**config.mk**
```make
export PLATFORM = asap7
export DESIGN_NAME = ahb8_spi_master_flat
export DESIGN_NICKNAME = d
export VERILOG_FILES = /design/src/rtl/ls1u_bus_pkg.sv /design/src/rtl/ahb8_spi_master_if.sv /design/src/rtl/spi_shift_engine.sv /design/src/rtl/ahb8_spi_master.sv /design/src/flat_wrapper.sv
export SDC_FILE = /design/constraint.sdc
export NUM_CORES = 1
export LEC_CHECK = 0
export BUFFER_PORTS_ARGS = -buffer_cell BUFx2_ASAP7_75t_R
export CORE_MARGIN = 0.5
export CORE_UTILIZATION = 50
export CORNER = BC
export CTS_CLUSTER_DIAMETER = 20
export DETAILED_ROUTE_END_ITERATION = 12
export GPL_TIMING_DRIVEN = 0
export PLACE_DENSITY = 0.73
export SLEW_MARGIN = 20
export SYNTH_ARGS = -nofsm -noshare
export SYNTH_HDL_FRONTEND = slang
export SYNTH_SLANG_ARGS = --single-unit
```
**constraint.sdc**
```tcl
# times in ps, capacitances in fF
create_clock -name clk -period 254 [get_ports clk]
set_input_delay 38.1 -clock clk [delete_from_list [all_inputs] [get_ports clk]]
set_output_delay 38.1 -clock clk [all_outputs]
set_load 0.5 [all_outputs]
```
**src/rtl/ls1u_bus_pkg.sv**
```systemverilog
// Shared encodings for the shrunk 8-bit AHB bus and the SPI master register map.
package ls1u_bus_pkg;

  typedef enum logic [1:0] {
    HTRANS_IDLE   = 2'b00,
    HTRANS_BUSY   = 2'b01,
    HTRANS_NONSEQ = 2'b10,
    HTRANS_SEQ    = 2'b11
  } htrans_e;

  localparam logic [1:0] REG_DATA = 2'd0;
  localparam logic [1:0] REG_STAT = 2'd1;
  localparam logic [1:0] REG_CTRL = 2'd2;
  localparam logic [1:0] REG_DIV  = 2'd3;

  localparam int STAT_BUSY    = 0;
  localparam int STAT_RXV     = 1;
  localparam int CTRL_CS      = 0;
  localparam int CTRL_DEV_LSB = 1;
  localparam int CTRL_DEV_MSB = 4;
  localparam int CTRL_IE      = 7;

  typedef enum logic [1:0] {
    ENG_IDLE  = 2'd0,
    ENG_SHIFT = 2'd1,
    ENG_DONE  = 2'd2
  } eng_state_e;

endpackage

```
**src/rtl/ahb8_spi_master_if.sv**
```systemverilog
// Shrunk AHB responder bundle: 24-bit address, 8-bit data, single hready.
interface ahb8_spi_master_if;
  logic        hsel;
  logic [23:0] haddr;
  logic        hwrite;
  logic [1:0]  htrans;
  logic [2:0]  hburst;
  logic [7:0]  hwdata;
  logic [7:0]  hrdata;
  logic        hready;
  logic        hresp;

  modport master (
    output hsel, haddr, hwrite, htrans, hburst, hwdata,
    input  hrdata, hready, hresp
  );

  modport slave (
    input  hsel, haddr, hwrite, htrans, hburst, hwdata,
    output hrdata, hready, hresp
  );
endinterface

```
**src/rtl/spi_shift_engine.sv**
```systemverilog
// SPI mode-0 byte engine: MSB first, SCK half-period of (div+1) clk cycles.
module spi_shift_engine
  import ls1u_bus_pkg::*;
(
  input  logic       clk,
  input  logic       hreset_n,
  input  logic       start,
  input  logic [7:0] tx,
  input  logic [7:0] div,
  input  logic       miso,
  output logic       busy,
  output logic       done,
  output logic [7:0] rx,
  output logic       mclk,
  output logic       mosi
);

  eng_state_e state_reg, state_next;
  logic [7:0] cnt_reg;
  logic [3:0] half_reg;
  logic [7:0] tx_sh_reg;
  logic [7:0] rx_sh_reg;
  logic [7:0] rx_reg;
  logic       mclk_reg;
  logic       tick;

  assign tick = (state_reg == ENG_SHIFT) && (cnt_reg == div);

  always_ff @(posedge clk or negedge hreset_n) begin
    if (!hreset_n) state_reg <= ENG_IDLE;
    else           state_reg <= state_next;
  end

  // DONE may restart directly so a stalled DATA write costs no extra cycle
  always_comb begin
    state_next = state_reg;
    case (state_reg)
      ENG_IDLE:  if (start) state_next = ENG_SHIFT;
      ENG_SHIFT: if (tick && (half_reg == 4'd15)) state_next = ENG_DONE;
      ENG_DONE:  state_next = start ? ENG_SHIFT : ENG_IDLE;
      default:   state_next = ENG_IDLE;
    endcase
  end

  always_comb begin
    busy = (state_reg == ENG_SHIFT);
    done = (state_reg == ENG_DONE);
  end

  always_ff @(posedge clk or negedge hreset_n) begin
    if (!hreset_n) begin
      cnt_reg   <= 8'd0;
      half_reg  <= 4'd0;
      tx_sh_reg <= 8'd0;
      rx_sh_reg <= 8'd0;
      rx_reg    <= 8'd0;
      mclk_reg  <= 1'b0;
    end else begin
      if (state_reg == ENG_DONE) rx_reg <= rx_sh_reg;
      if (start && (state_reg != ENG_SHIFT)) begin
        cnt_reg   <= 8'd0;
        half_reg  <= 4'd0;
        mclk_reg  <= 1'b0;
        tx_sh_reg <= tx;
      end else if (state_reg == ENG_SHIFT) begin
        if (tick) begin
          cnt_reg  <= 8'd0;
          half_reg <= half_reg + 4'd1;
          mclk_reg <= ~mclk_reg;
          // rising edge samples miso, falling edge advances mosi
          if (!mclk_reg) rx_sh_reg <= {rx_sh_reg[6:0], miso};
          else           tx_sh_reg <= {tx_sh_reg[6:0], 1'b0};
        end else begin
          cnt_reg <= cnt_reg + 8'd1;
        end
      end
    end
  end

  assign rx   = rx_reg;
  assign mclk = mclk_reg;
  assign mosi = tx_sh_reg[7];

endmodule

```
**src/rtl/ahb8_spi_master.sv**
```systemverilog
// AHB-attached SPI master: four byte registers, DATA writes stall while a byte is shifting.
module ahb8_spi_master
  import ls1u_bus_pkg::*;
#(
  parameter logic [7:0] DIV_RST = 8'd3
) (
  input  logic                     clk,
  input  logic                     hreset_n,
  ahb8_spi_master_if.slave         bus,
  output logic                     irq,
  output logic                     spi_cs,
  output logic [3:0]               spi_devsel,
  output logic                     mosi,
  output logic                     mclk,
  input  logic                     miso
);

  logic       dp_valid_reg;
  logic       dp_write_reg;
  logic [1:0] dp_addr_reg;
  logic       cs_reg;
  logic [3:0] dev_reg;
  logic       ie_reg;
  logic [7:0] div_reg;
  logic       rxv_reg;

  logic       eng_busy;
  logic       eng_done;
  logic [7:0] eng_rx;
  logic       addr_accept;
  logic       stall;
  logic       wr_en;
  logic       rd_en;
  logic       start;
  logic [7:0] rdata;
  logic       unused_bits;

  assign stall       = dp_valid_reg && dp_write_reg && (dp_addr_reg == REG_DATA) && eng_busy;
  assign addr_accept = bus.hsel && !stall &&
                       ((bus.htrans == HTRANS_NONSEQ) || (bus.htrans == HTRANS_SEQ));
  assign wr_en       = dp_valid_reg && dp_write_reg && !stall;
  assign rd_en       = dp_valid_reg && !dp_write_reg;
  assign start       = wr_en && (dp_addr_reg == REG_DATA);

  // a stalled data phase keeps its registered address until it completes
  always_ff @(posedge clk or negedge hreset_n) begin
    if (!hreset_n) begin
      dp_valid_reg <= 1'b0;
      dp_write_reg <= 1'b0;
      dp_addr_reg  <= 2'd0;
    end else if (!stall) begin
      dp_valid_reg <= addr_accept;
      dp_write_reg <= bus.hwrite;
      dp_addr_reg  <= bus.haddr[1:0];
    end
  end

  always_ff @(posedge clk or negedge hreset_n) begin
    if (!hreset_n) begin
      cs_reg  <= 1'b1;
      dev_reg <= 4'd0;
      ie_reg  <= 1'b0;
      div_reg <= DIV_RST;
      rxv_reg <= 1'b0;
    end else begin
      if (wr_en && (dp_addr_reg == REG_CTRL)) begin
        cs_reg  <= bus.hwdata[CTRL_CS];
        dev_reg <= bus.hwdata[CTRL_DEV_MSB:CTRL_DEV_LSB];
        ie_reg  <= bus.hwdata[CTRL_IE];
      end
      if (wr_en && (dp_addr_reg == REG_DIV)) div_reg <= bus.hwdata;
      // completion beats a coincident DATA read
      if (eng_done)                                rxv_reg <= 1'b1;
      else if (rd_en && (dp_addr_reg == REG_DATA)) rxv_reg <= 1'b0;
    end
  end

  always_comb begin
    rdata = 8'h00;
    if (rd_en) begin
      case (dp_addr_reg)
        REG_DATA: rdata = eng_rx;
        REG_STAT: begin
          rdata[STAT_BUSY] = eng_busy;
          rdata[STAT_RXV]  = rxv_reg;
        end
        REG_CTRL: begin
          rdata[CTRL_CS]                   = cs_reg;
          rdata[CTRL_DEV_MSB:CTRL_DEV_LSB] = dev_reg;
          rdata[CTRL_IE]                   = ie_reg;
        end
        default:  rdata = div_reg;
      endcase
    end
  end

  spi_shift_engine u_engine (
    .clk      (clk),
    .hreset_n (hreset_n),
    .start    (start),
    .tx       (bus.hwdata),
    .div      (div_reg),
    .miso     (miso),
    .busy     (eng_busy),
    .done     (eng_done),
    .rx       (eng_rx),
    .mclk     (mclk),
    .mosi     (mosi)
  );

  assign bus.hrdata = rdata;
  assign bus.hready = !stall;
  assign bus.hresp  = 1'b0;
  assign irq        = rxv_reg && ie_reg;
  assign spi_cs     = cs_reg;
  assign spi_devsel = dev_reg;

  assign unused_bits = ^{bus.haddr[23:2], bus.hburst};

endmodule

```
**src/flat_wrapper.sv**
```systemverilog
// flat-port wrapper written by rule: the top's interface ports become plain ports
module ahb8_spi_master_flat import ls1u_bus_pkg::*;
#(
  parameter logic [7:0] DIV_RST = 8'd3
)
  (clk, hreset_n, irq, spi_cs, spi_devsel, mosi, mclk, miso, bus_hsel, bus_haddr, bus_hwrite, bus_htrans, bus_hburst, bus_hwdata, bus_hrdata, bus_hready, bus_hresp);
  ahb8_spi_master_if bus_i ();
  input  logic clk;
  input  logic hreset_n;
  output logic irq;
  output logic spi_cs;
  output logic [3:0] spi_devsel;
  output logic mosi;
  output logic mclk;
  input  logic miso;
  input wire logic [$bits(bus_i.hsel)-1:0] bus_hsel;
  input wire logic [$bits(bus_i.haddr)-1:0] bus_haddr;
  input wire logic [$bits(bus_i.hwrite)-1:0] bus_hwrite;
  input wire logic [$bits(bus_i.htrans)-1:0] bus_htrans;
  input wire logic [$bits(bus_i.hburst)-1:0] bus_hburst;
  input wire logic [$bits(bus_i.hwdata)-1:0] bus_hwdata;
  output wire logic [$bits(bus_i.hrdata)-1:0] bus_hrdata;
  output wire logic [$bits(bus_i.hready)-1:0] bus_hready;
  output wire logic [$bits(bus_i.hresp)-1:0] bus_hresp;
  assign bus_i.hsel = bus_hsel;
  assign bus_i.haddr = bus_haddr;
  assign bus_i.hwrite = bus_hwrite;
  assign bus_i.htrans = bus_htrans;
  assign bus_i.hburst = bus_hburst;
  assign bus_i.hwdata = bus_hwdata;
  assign bus_hrdata = bus_i.hrdata;
  assign bus_hready = bus_i.hready;
  assign bus_hresp = bus_i.hresp;
  ahb8_spi_master #(.DIV_RST(DIV_RST)) u_core (.clk(clk), .hreset_n(hreset_n), .bus(bus_i), .irq(irq), .spi_cs(spi_cs), .spi_devsel(spi_devsel), .mosi(mosi), .mclk(mclk), .miso(miso));
endmodule
```
==> results.sh, run 1 <==
export IMPL_wl_m3_um=469
export IMPL_setup_violations_final=0
export IMPL_cts_max_path_buffers=2
export IMPL_whs_ps=2.759
export IMPL_cts_tree="built"
export IMPL_rows=35
export IMPL_dieWidth_um=10.69
export IMPL_place_ws_ps=33.79
export IMPL_setup_tns_final_ps=0
export IMPL_synthArstFlopShare=1.000
export IMPL_path_class="flop to output port"
export IMPL_ctsResizeCount=0
export IMPL_path_cells="BUFx3 -> INVx1 -> NAND2x1 -> OA211x2 -> AO21x1 -> AND2x2 -> BUFx2"
export IMPL_synthFlopType="DFFASRHQNx1"
export IMPL_num_antenna_cells=0
export IMPL_cp_slowest_cell="DFFASRHQNx1"
export IMPL_cts_buffers_inserted=9
export IMPL_io_buffers=32
export IMPL_fin_crit_sh=0.9712
export IMPL_powerDensity_nw_per_um2=20030
export IMPL_drc=0
export IMPL_wl_per_cell_um=1.823
export IMPL_drtAntennaViolNets=0
export IMPL_dieArea_um2=114.3
export IMPL_finalHoldViolCount=0
export IMPL_cts_root_buffer="BUFx2"
export IMPL_required_ps=216
export IMPL_total_power_mw=1.109
export IMPL_p_leak_nw=27.43
export IMPL_via_count=3234
export IMPL_drv_cap=0
export IMPL_postCtsSetupBuffers=0
export IMPL_max_stage_delay_ps=41
export IMPL_grt_max_degree=59
export IMPL_fmax_mhz=4054
export IMPL_min_path_type="input pin to flop"
export IMPL_grt_pass1_vias=3086
export IMPL_grt_usage=0.1050
export IMPL_syn_area_per_cell_um2=0.1481
export IMPL_cp_top_family="buffers and inverters"
export IMPL_ys_warn_count=1
export IMPL_fin_worst_skew_ps=3.447
export IMPL_drt_initial_drc_count=75
export IMPL_syn2layout_area_growth_pct=17.88
export IMPL_m2_length_um=315
export IMPL_clock_latency_ps=46
export IMPL_clkTransAtPathRegs_ps=21
export IMPL_start_util=0.5170
export IMPL_rsz0062_at_grt="false"
export IMPL_cts_sinks=58
export IMPL_yosysSeqAreaShare=0.4682
export IMPL_yosys_area_share_simple=0.2108
export IMPL_min_period_ps=246.7
export IMPL_dr_pass1_iters=5
export IMPL_synth_comb_area_leader="compound AO/OA/AOI/OAI gates"
export IMPL_synth_adder_area_share=0
export IMPL_coreArea_um2=90.83
export IMPL_syn_cell_area_um2=46.96
export IMPL_grt_pass1_wl_um=1465
export IMPL_htreeDepth=3
export IMPL_finalWorstSetupSlack_ps=7.314
export IMPL_end_kind="output port"
export IMPL_grt_overflow=0
export IMPL_layout_drive_gt1_share=0.3246
export IMPL_slew_headroom=0.3833
export IMPL_ioPinCount=60
export IMPL_vias_per_cell=6.573
export IMPL_status="finished, final reports clean"
export IMPL_wl_um=897
export IMPL_vdd_ir_drop_max_v=0.005588
export IMPL_post_route_util=0.6095
export IMPL_drv_slew=0
export IMPL_synth_compound_area_frac=0.2136
export IMPL_arrival_ps=209
export IMPL_place_gp_congestion=0.5631
export IMPL_crit_buf_inv=3
export IMPL_nFillCells=511
export IMPL_holdBufCountCts=0
export IMPL_synth_xor_area_frac=0.02763
export IMPL_syn_inst=317
export IMPL_finalNetCount=459
export IMPL_tightest_slew_ps=197.3
export IMPL_startpoint_type="flop"
export IMPL_yosys_register_bits=58
export IMPL_m4WireLength_um=90
export IMPL_die_h_um=10.69
export IMPL_ys_types=38
export IMPL_dp_hpwl_um=648.8
export IMPL_crit_path_max_fanout=10
[cells in the mapped netlist (2+ instances only)]
master,number,area share
AND2x2,15,0.028
AND3x1,10,0.019
AO21x1,19,0.035
AO22x1,8,0.022
AOI22x1,9,0.028
BUFx2,7,0.011
BUFx3,5,0.0093
BUFx6f,3,0.0093
DFFASRHQNx1,58,0.47
INVx1,40,0.037
NAND2x1,26,0.048
NAND2x2,2,0.0062
NOR2x1,18,0.034
NOR3x1,4,0.014
OA211x2,7,0.017
OA21x2,26,0.057
OA31x2,2,0.0093
OAI21x1,8,0.020
OAI22x1,3,0.0093
OR2x2,3,0.0056
OR3x1,9,0.017
OR4x1,6,0.013
OR4x2,5,0.012
OR5x1,5,0.012
XNOR2x2,6,0.020
[path summary, 6_finish.rpt]
check	start	endpoint	slack (ps)	cells past startpoint
worst min-delay path	bus_haddr[0]	u_core.dp_addr_reg[0]$_DFFE_PN0N_	3	2
max in group asynchronous	hreset_n	u_core.div_reg[1]$_DFFE_PN1P_	149	1
worst max register to register	u_core.u_engine.cnt_reg[2]$_DFFE_PN0P_	u_core.u_engine.half_reg[1]$_DFFE_PN0P_	28	7
min in group asynchronous	hreset_n	u_core.u_engine.half_reg[2]$_DFFE_PN0P_	29	1
worst max-delay path	u_core.dp_addr_reg[0]$_DFFE_PN0N_	bus_hrdata[0]	7	7
worst min register to register	u_core.u_engine.tx_sh_reg[5]$_DFFE_PN0P_	u_core.u_engine.tx_sh_reg[5]$_DFFE_PN0P_	38	1
[logic make-up after synthesis]
group                  Yosys count
flip-flops                      58
AND/OR/NAND/NOR                104
other                            2
buffers and inverters           59
XOR/XNOR                         8
AO/OA/AOI/OAI                   86
[layout by cell type (no fill, tap or decap), types with 5 or more instances in the layout]
cell type / netlist / routed
AND2x2: 15 / 15
AND3x1: 10 / 10
AO21x1: 19 / 19
AO22x1: 8 / 8
AOI22x1: 9 / 9
BUFx2: 7 / 51
BUFx3: 5 / 5
DFFASRHQNx1: 58 / 58
INVx1: 40 / 40
NAND2x1: 26 / 26
NOR2x1: 18 / 18
OA211x2: 7 / 7
OA21x2: 26 / 26
OAI21x1: 8 / 8
OR3x1: 9 / 9
OR4x1: 6 / 6
OR4x2: 5 / 5
OR5x1: 5 / 5
TIEHIx1: 1 / 58
XNOR2x2: 6 / 6
[area by class of cell]
type / instances / area [µm²] / share of cell area
tie cells: 59 / 2.581 / 0.04662
clock buffers: 15 / 1.458 / 0.02634
plain buffers: 17 / 1.764 / 0.03187
inverters: 42 / 1.895 / 0.03424
well taps: 70 / 2.041 / 0.03687
repair buffers: 32 / 2.333 / 0.04214
clock inverters: 1 / 0.07290 / 0.001317
flip-flops and latches: 58 / 21.99 / 0.3972
multi-input cells: 198 / 21.23 / 0.3835
[power breakdown]
group	switching, mW	internal (mW)	leakage [nW]
Sequential	0.0642	0.371	6.47
Clock	0.125	0.125	1.10
Combinational	0.208	0.216	19.9
[per-stage QoR]
stage               cell area, µm²  instances
floorplan                    49.46        374
global placement             53.83        476
detailed placement           53.83        476
CTS                          55.36        492
global route                 55.36        492
finish                       55.36        492
[metal layers]
layer,up-vias,part of all wire,global-route usage
M1,1216,-,-
M2,1804,0.35,0.2322
M3,181,0.52,0.2216
M4,33,0.10,0.03755
M5,0,0.023,0.02133
M6,0,0,0
M7,-,0,0
No activity file was read; power rests on OpenSTA's default activity.
==> inputs of run 2 (changes only) <==
--- a/config.mk
+++ b/config.mk
@@ -7,12 +7,12 @@
 export LEC_CHECK = 0
 export BUFFER_PORTS_ARGS = -buffer_cell BUFx2_ASAP7_75t_R
 export CORE_MARGIN = 0.5
-export CORE_UTILIZATION = 50
+export CORE_UTILIZATION = 40
 export CORNER = BC
 export CTS_CLUSTER_DIAMETER = 20
 export DETAILED_ROUTE_END_ITERATION = 12
 export GPL_TIMING_DRIVEN = 0
-export PLACE_DENSITY = 0.73
+export RECOVER_POWER = 50
 export SLEW_MARGIN = 20
 export SYNTH_ARGS = -nofsm -noshare
 export SYNTH_HDL_FRONTEND = slang
==> results.sh, run 2 (synthesis gave the netlist of run 1 again) <==
export IMPL_status="finished, final reports clean"
export IMPL_cts_sinks=58
export IMPL_cts_max_path_buffers=2
export IMPL_whs_ps=3.892
export IMPL_slew_headroom=0.3875
export IMPL_path_class="flop to output port"
export IMPL_tightest_slew_ps=196.0
export IMPL_io_buffers=32
export IMPL_cts_buffers_inserted=9
export IMPL_required_ps=216
export IMPL_min_path_type="input pin to flop"
export IMPL_wl_per_cell_um=1.846
export IMPL_grt_usage=0.08579
export IMPL_layout_common_cells="58 x DFFASRHQNx1, 58 x TIEHIx1, 42 x BUFx2, 41 x INVx1"
export IMPL_max_stage_delay_ps=40
export IMPL_fin_crit_sh=0.9656
export IMPL_ioPinCount=60
export IMPL_layout_drive_gt1_share=0.3223
export IMPL_dieWidth_um=11.84
export IMPL_post_route_util=0.4954
export IMPL_min_period_ps=245.3
export IMPL_rr_startpoint="u_core.u_engine.state_reg[0]$_DFFE_PN0P_"
export IMPL_via_count=3200
export IMPL_fmax_mhz=4077
export IMPL_setup_tns_final_ps=0
export IMPL_cp_slowest_cell="DFFASRHQNx1"
export IMPL_fin_worst_skew_ps=2.719
export IMPL_m3_usage=0.1578
export IMPL_drv_slew=0
export IMPL_p_leak_nw=27.96
export IMPL_postCtsSetupBuffers=0
export IMPL_arrival_ps=207
export IMPL_drc=0
export IMPL_dr_pass1_iters=2
export IMPL_start_util=0.4150
export IMPL_dieArea_um2=140.1
export IMPL_rsz0062_at_grt="false"
export IMPL_path_cells="BUFx3 -> INVx1 -> NAND2x1 -> OA211x2 -> AO21x1 -> AND2x2 -> BUFx2"
export IMPL_grt_max_degree=59
export IMPL_wl_um=923
export IMPL_finalHoldViolCount=0
export IMPL_syn2layout_area_growth_pct=19.37
export IMPL_cts_tree="built"
export IMPL_crit_path_max_fanout=10
export IMPL_powerDensity_nw_per_um2=21040
export IMPL_rows=39
export IMPL_setup_worst_path_start="u_core.dp_addr_reg[0]$_DFFE_PN0N_"
export IMPL_grt_use_m2=0.2152
export IMPL_finalNetCount=459
export IMPL_setup_violations_final=0
export IMPL_place_gp_congestion=0.5782
export IMPL_final_area_um2=56.06
export IMPL_dp_hpwl_um=673.1
export IMPL_grt_pass1_vias=2926
export IMPL_ctsResizeCount=0
export IMPL_rrSetupSlack_ps=18
export IMPL_die_h_um=11.84
export IMPL_grt_busiest_layer="M2"
export IMPL_grt_pass1_wl_um=1466
export IMPL_clkTransAtPathRegs_ps=15
export IMPL_htreeDepth=3
export IMPL_drt_initial_drc_count=52
export IMPL_coreArea_um2=113.2
export IMPL_grtUsagem4=0.02299
export IMPL_r2r_cells=7
export IMPL_startpoint_type="flop"
export IMPL_postPlaceCellArea_um2=54.06
export IMPL_holdBufCountCts=0
export IMPL_grt_overflow=0
export IMPL_drtAntennaViolNets=0
export IMPL_cp_endpoint="bus_hrdata[0]"
export IMPL_clock_latency_ps=45
export IMPL_vias_per_cell=6.400
export IMPL_num_antenna_cells=0
export IMPL_nFillCells=591
export IMPL_drv_cap=0
export IMPL_end_kind="output port"
export IMPL_cts_root_buffer="BUFx4"
export IMPL_vdd_ir_drop_max_v=0.008021
export IMPL_r2r_end="u_core.u_engine.half_reg[1]$_DFFE_PN0P_"
-- run 2: how the worst min path moves through the flow --
| stage | start | to | slack (ps) | cells after the start |
|---|---|---|---|---|
| after floorplan | hreset_n | u_core.div_reg[0]$_DFFE_PN1P_ | 12 | 0 |
| after global placement | u_core.u_engine.tx_sh_reg[2]$_DFFE_PN0P_ | u_core.u_engine.tx_sh_reg[2]$_DFFE_PN0P_ | 37 | 1 |
| after global routing | bus_hsel | u_core.dp_valid_reg$_DFFE_PN0N_ | 2 | 2 |
| after detailed placement | u_core.u_engine.tx_sh_reg[5]$_DFFE_PN0P_ | u_core.u_engine.tx_sh_reg[5]$_DFFE_PN0P_ | 37 | 1 |
| final | bus_hsel | u_core.dp_valid_reg$_DFFE_PN0N_ | 4 | 2 |
| after CTS | bus_hsel | u_core.dp_valid_reg$_DFFE_PN0N_ | 3 | 2 |
-- run 2: layer usage --
layer	up-vias	wire length [µm]
M3	133	437
M5	0	27
M2	1819	387
M6	0	0
M7	-	0
M4	32	70
M1	1216	-
-- run 2: layout make-up --
cell class,instances,area (µm²),area share
plain buffers,17,1.764,0.03147
clock buffers,16,2.012,0.03589
inverters,42,1.881,0.03355
multi-input cells,198,21.23,0.3787
flip-flops and latches,58,21.99,0.3922
well taps,78,2.274,0.04057
tie cells,59,2.581,0.04603
repair buffers,32,2.333,0.04161
-- run 2: critical path, delay by kind of cell (launching register included) --
| family | cells | cell delay (ps) |
|---|---|---|
| AOI/OAI and AO/OA | 2 | 44 |
| buffers and inverters | 3 | 54 |
| DFF | 1 | 40 |
| and+or+nand+nor | 2 | 21 |
-- run 2: report_power, final --
group / total (mW) / switching [mW] / internal (mW) / leakage, nW
clock network: 0.320 / 0.124 / 0.196 / 1.65
logic: 0.423 / 0.208 / 0.215 / 19.8
registers: 0.436 / 0.0639 / 0.372 / 6.47
total: 1.18 / 0.396 / 0.783 / 28.0
-- run 2: through the flow --
stage / instances / power (mW) / worst slack (ps)
detailed placement: 484 / 0.8670 / 31.06
CTS: 500 / 1.185 / 7.205
global route: 500 / 1.220 / 0.5965
global placement: 484 / 0.8635 / 31.97
floorplan: 374 / 0.8001 / 47.27
finish: 500 / 1.179 / 8.750
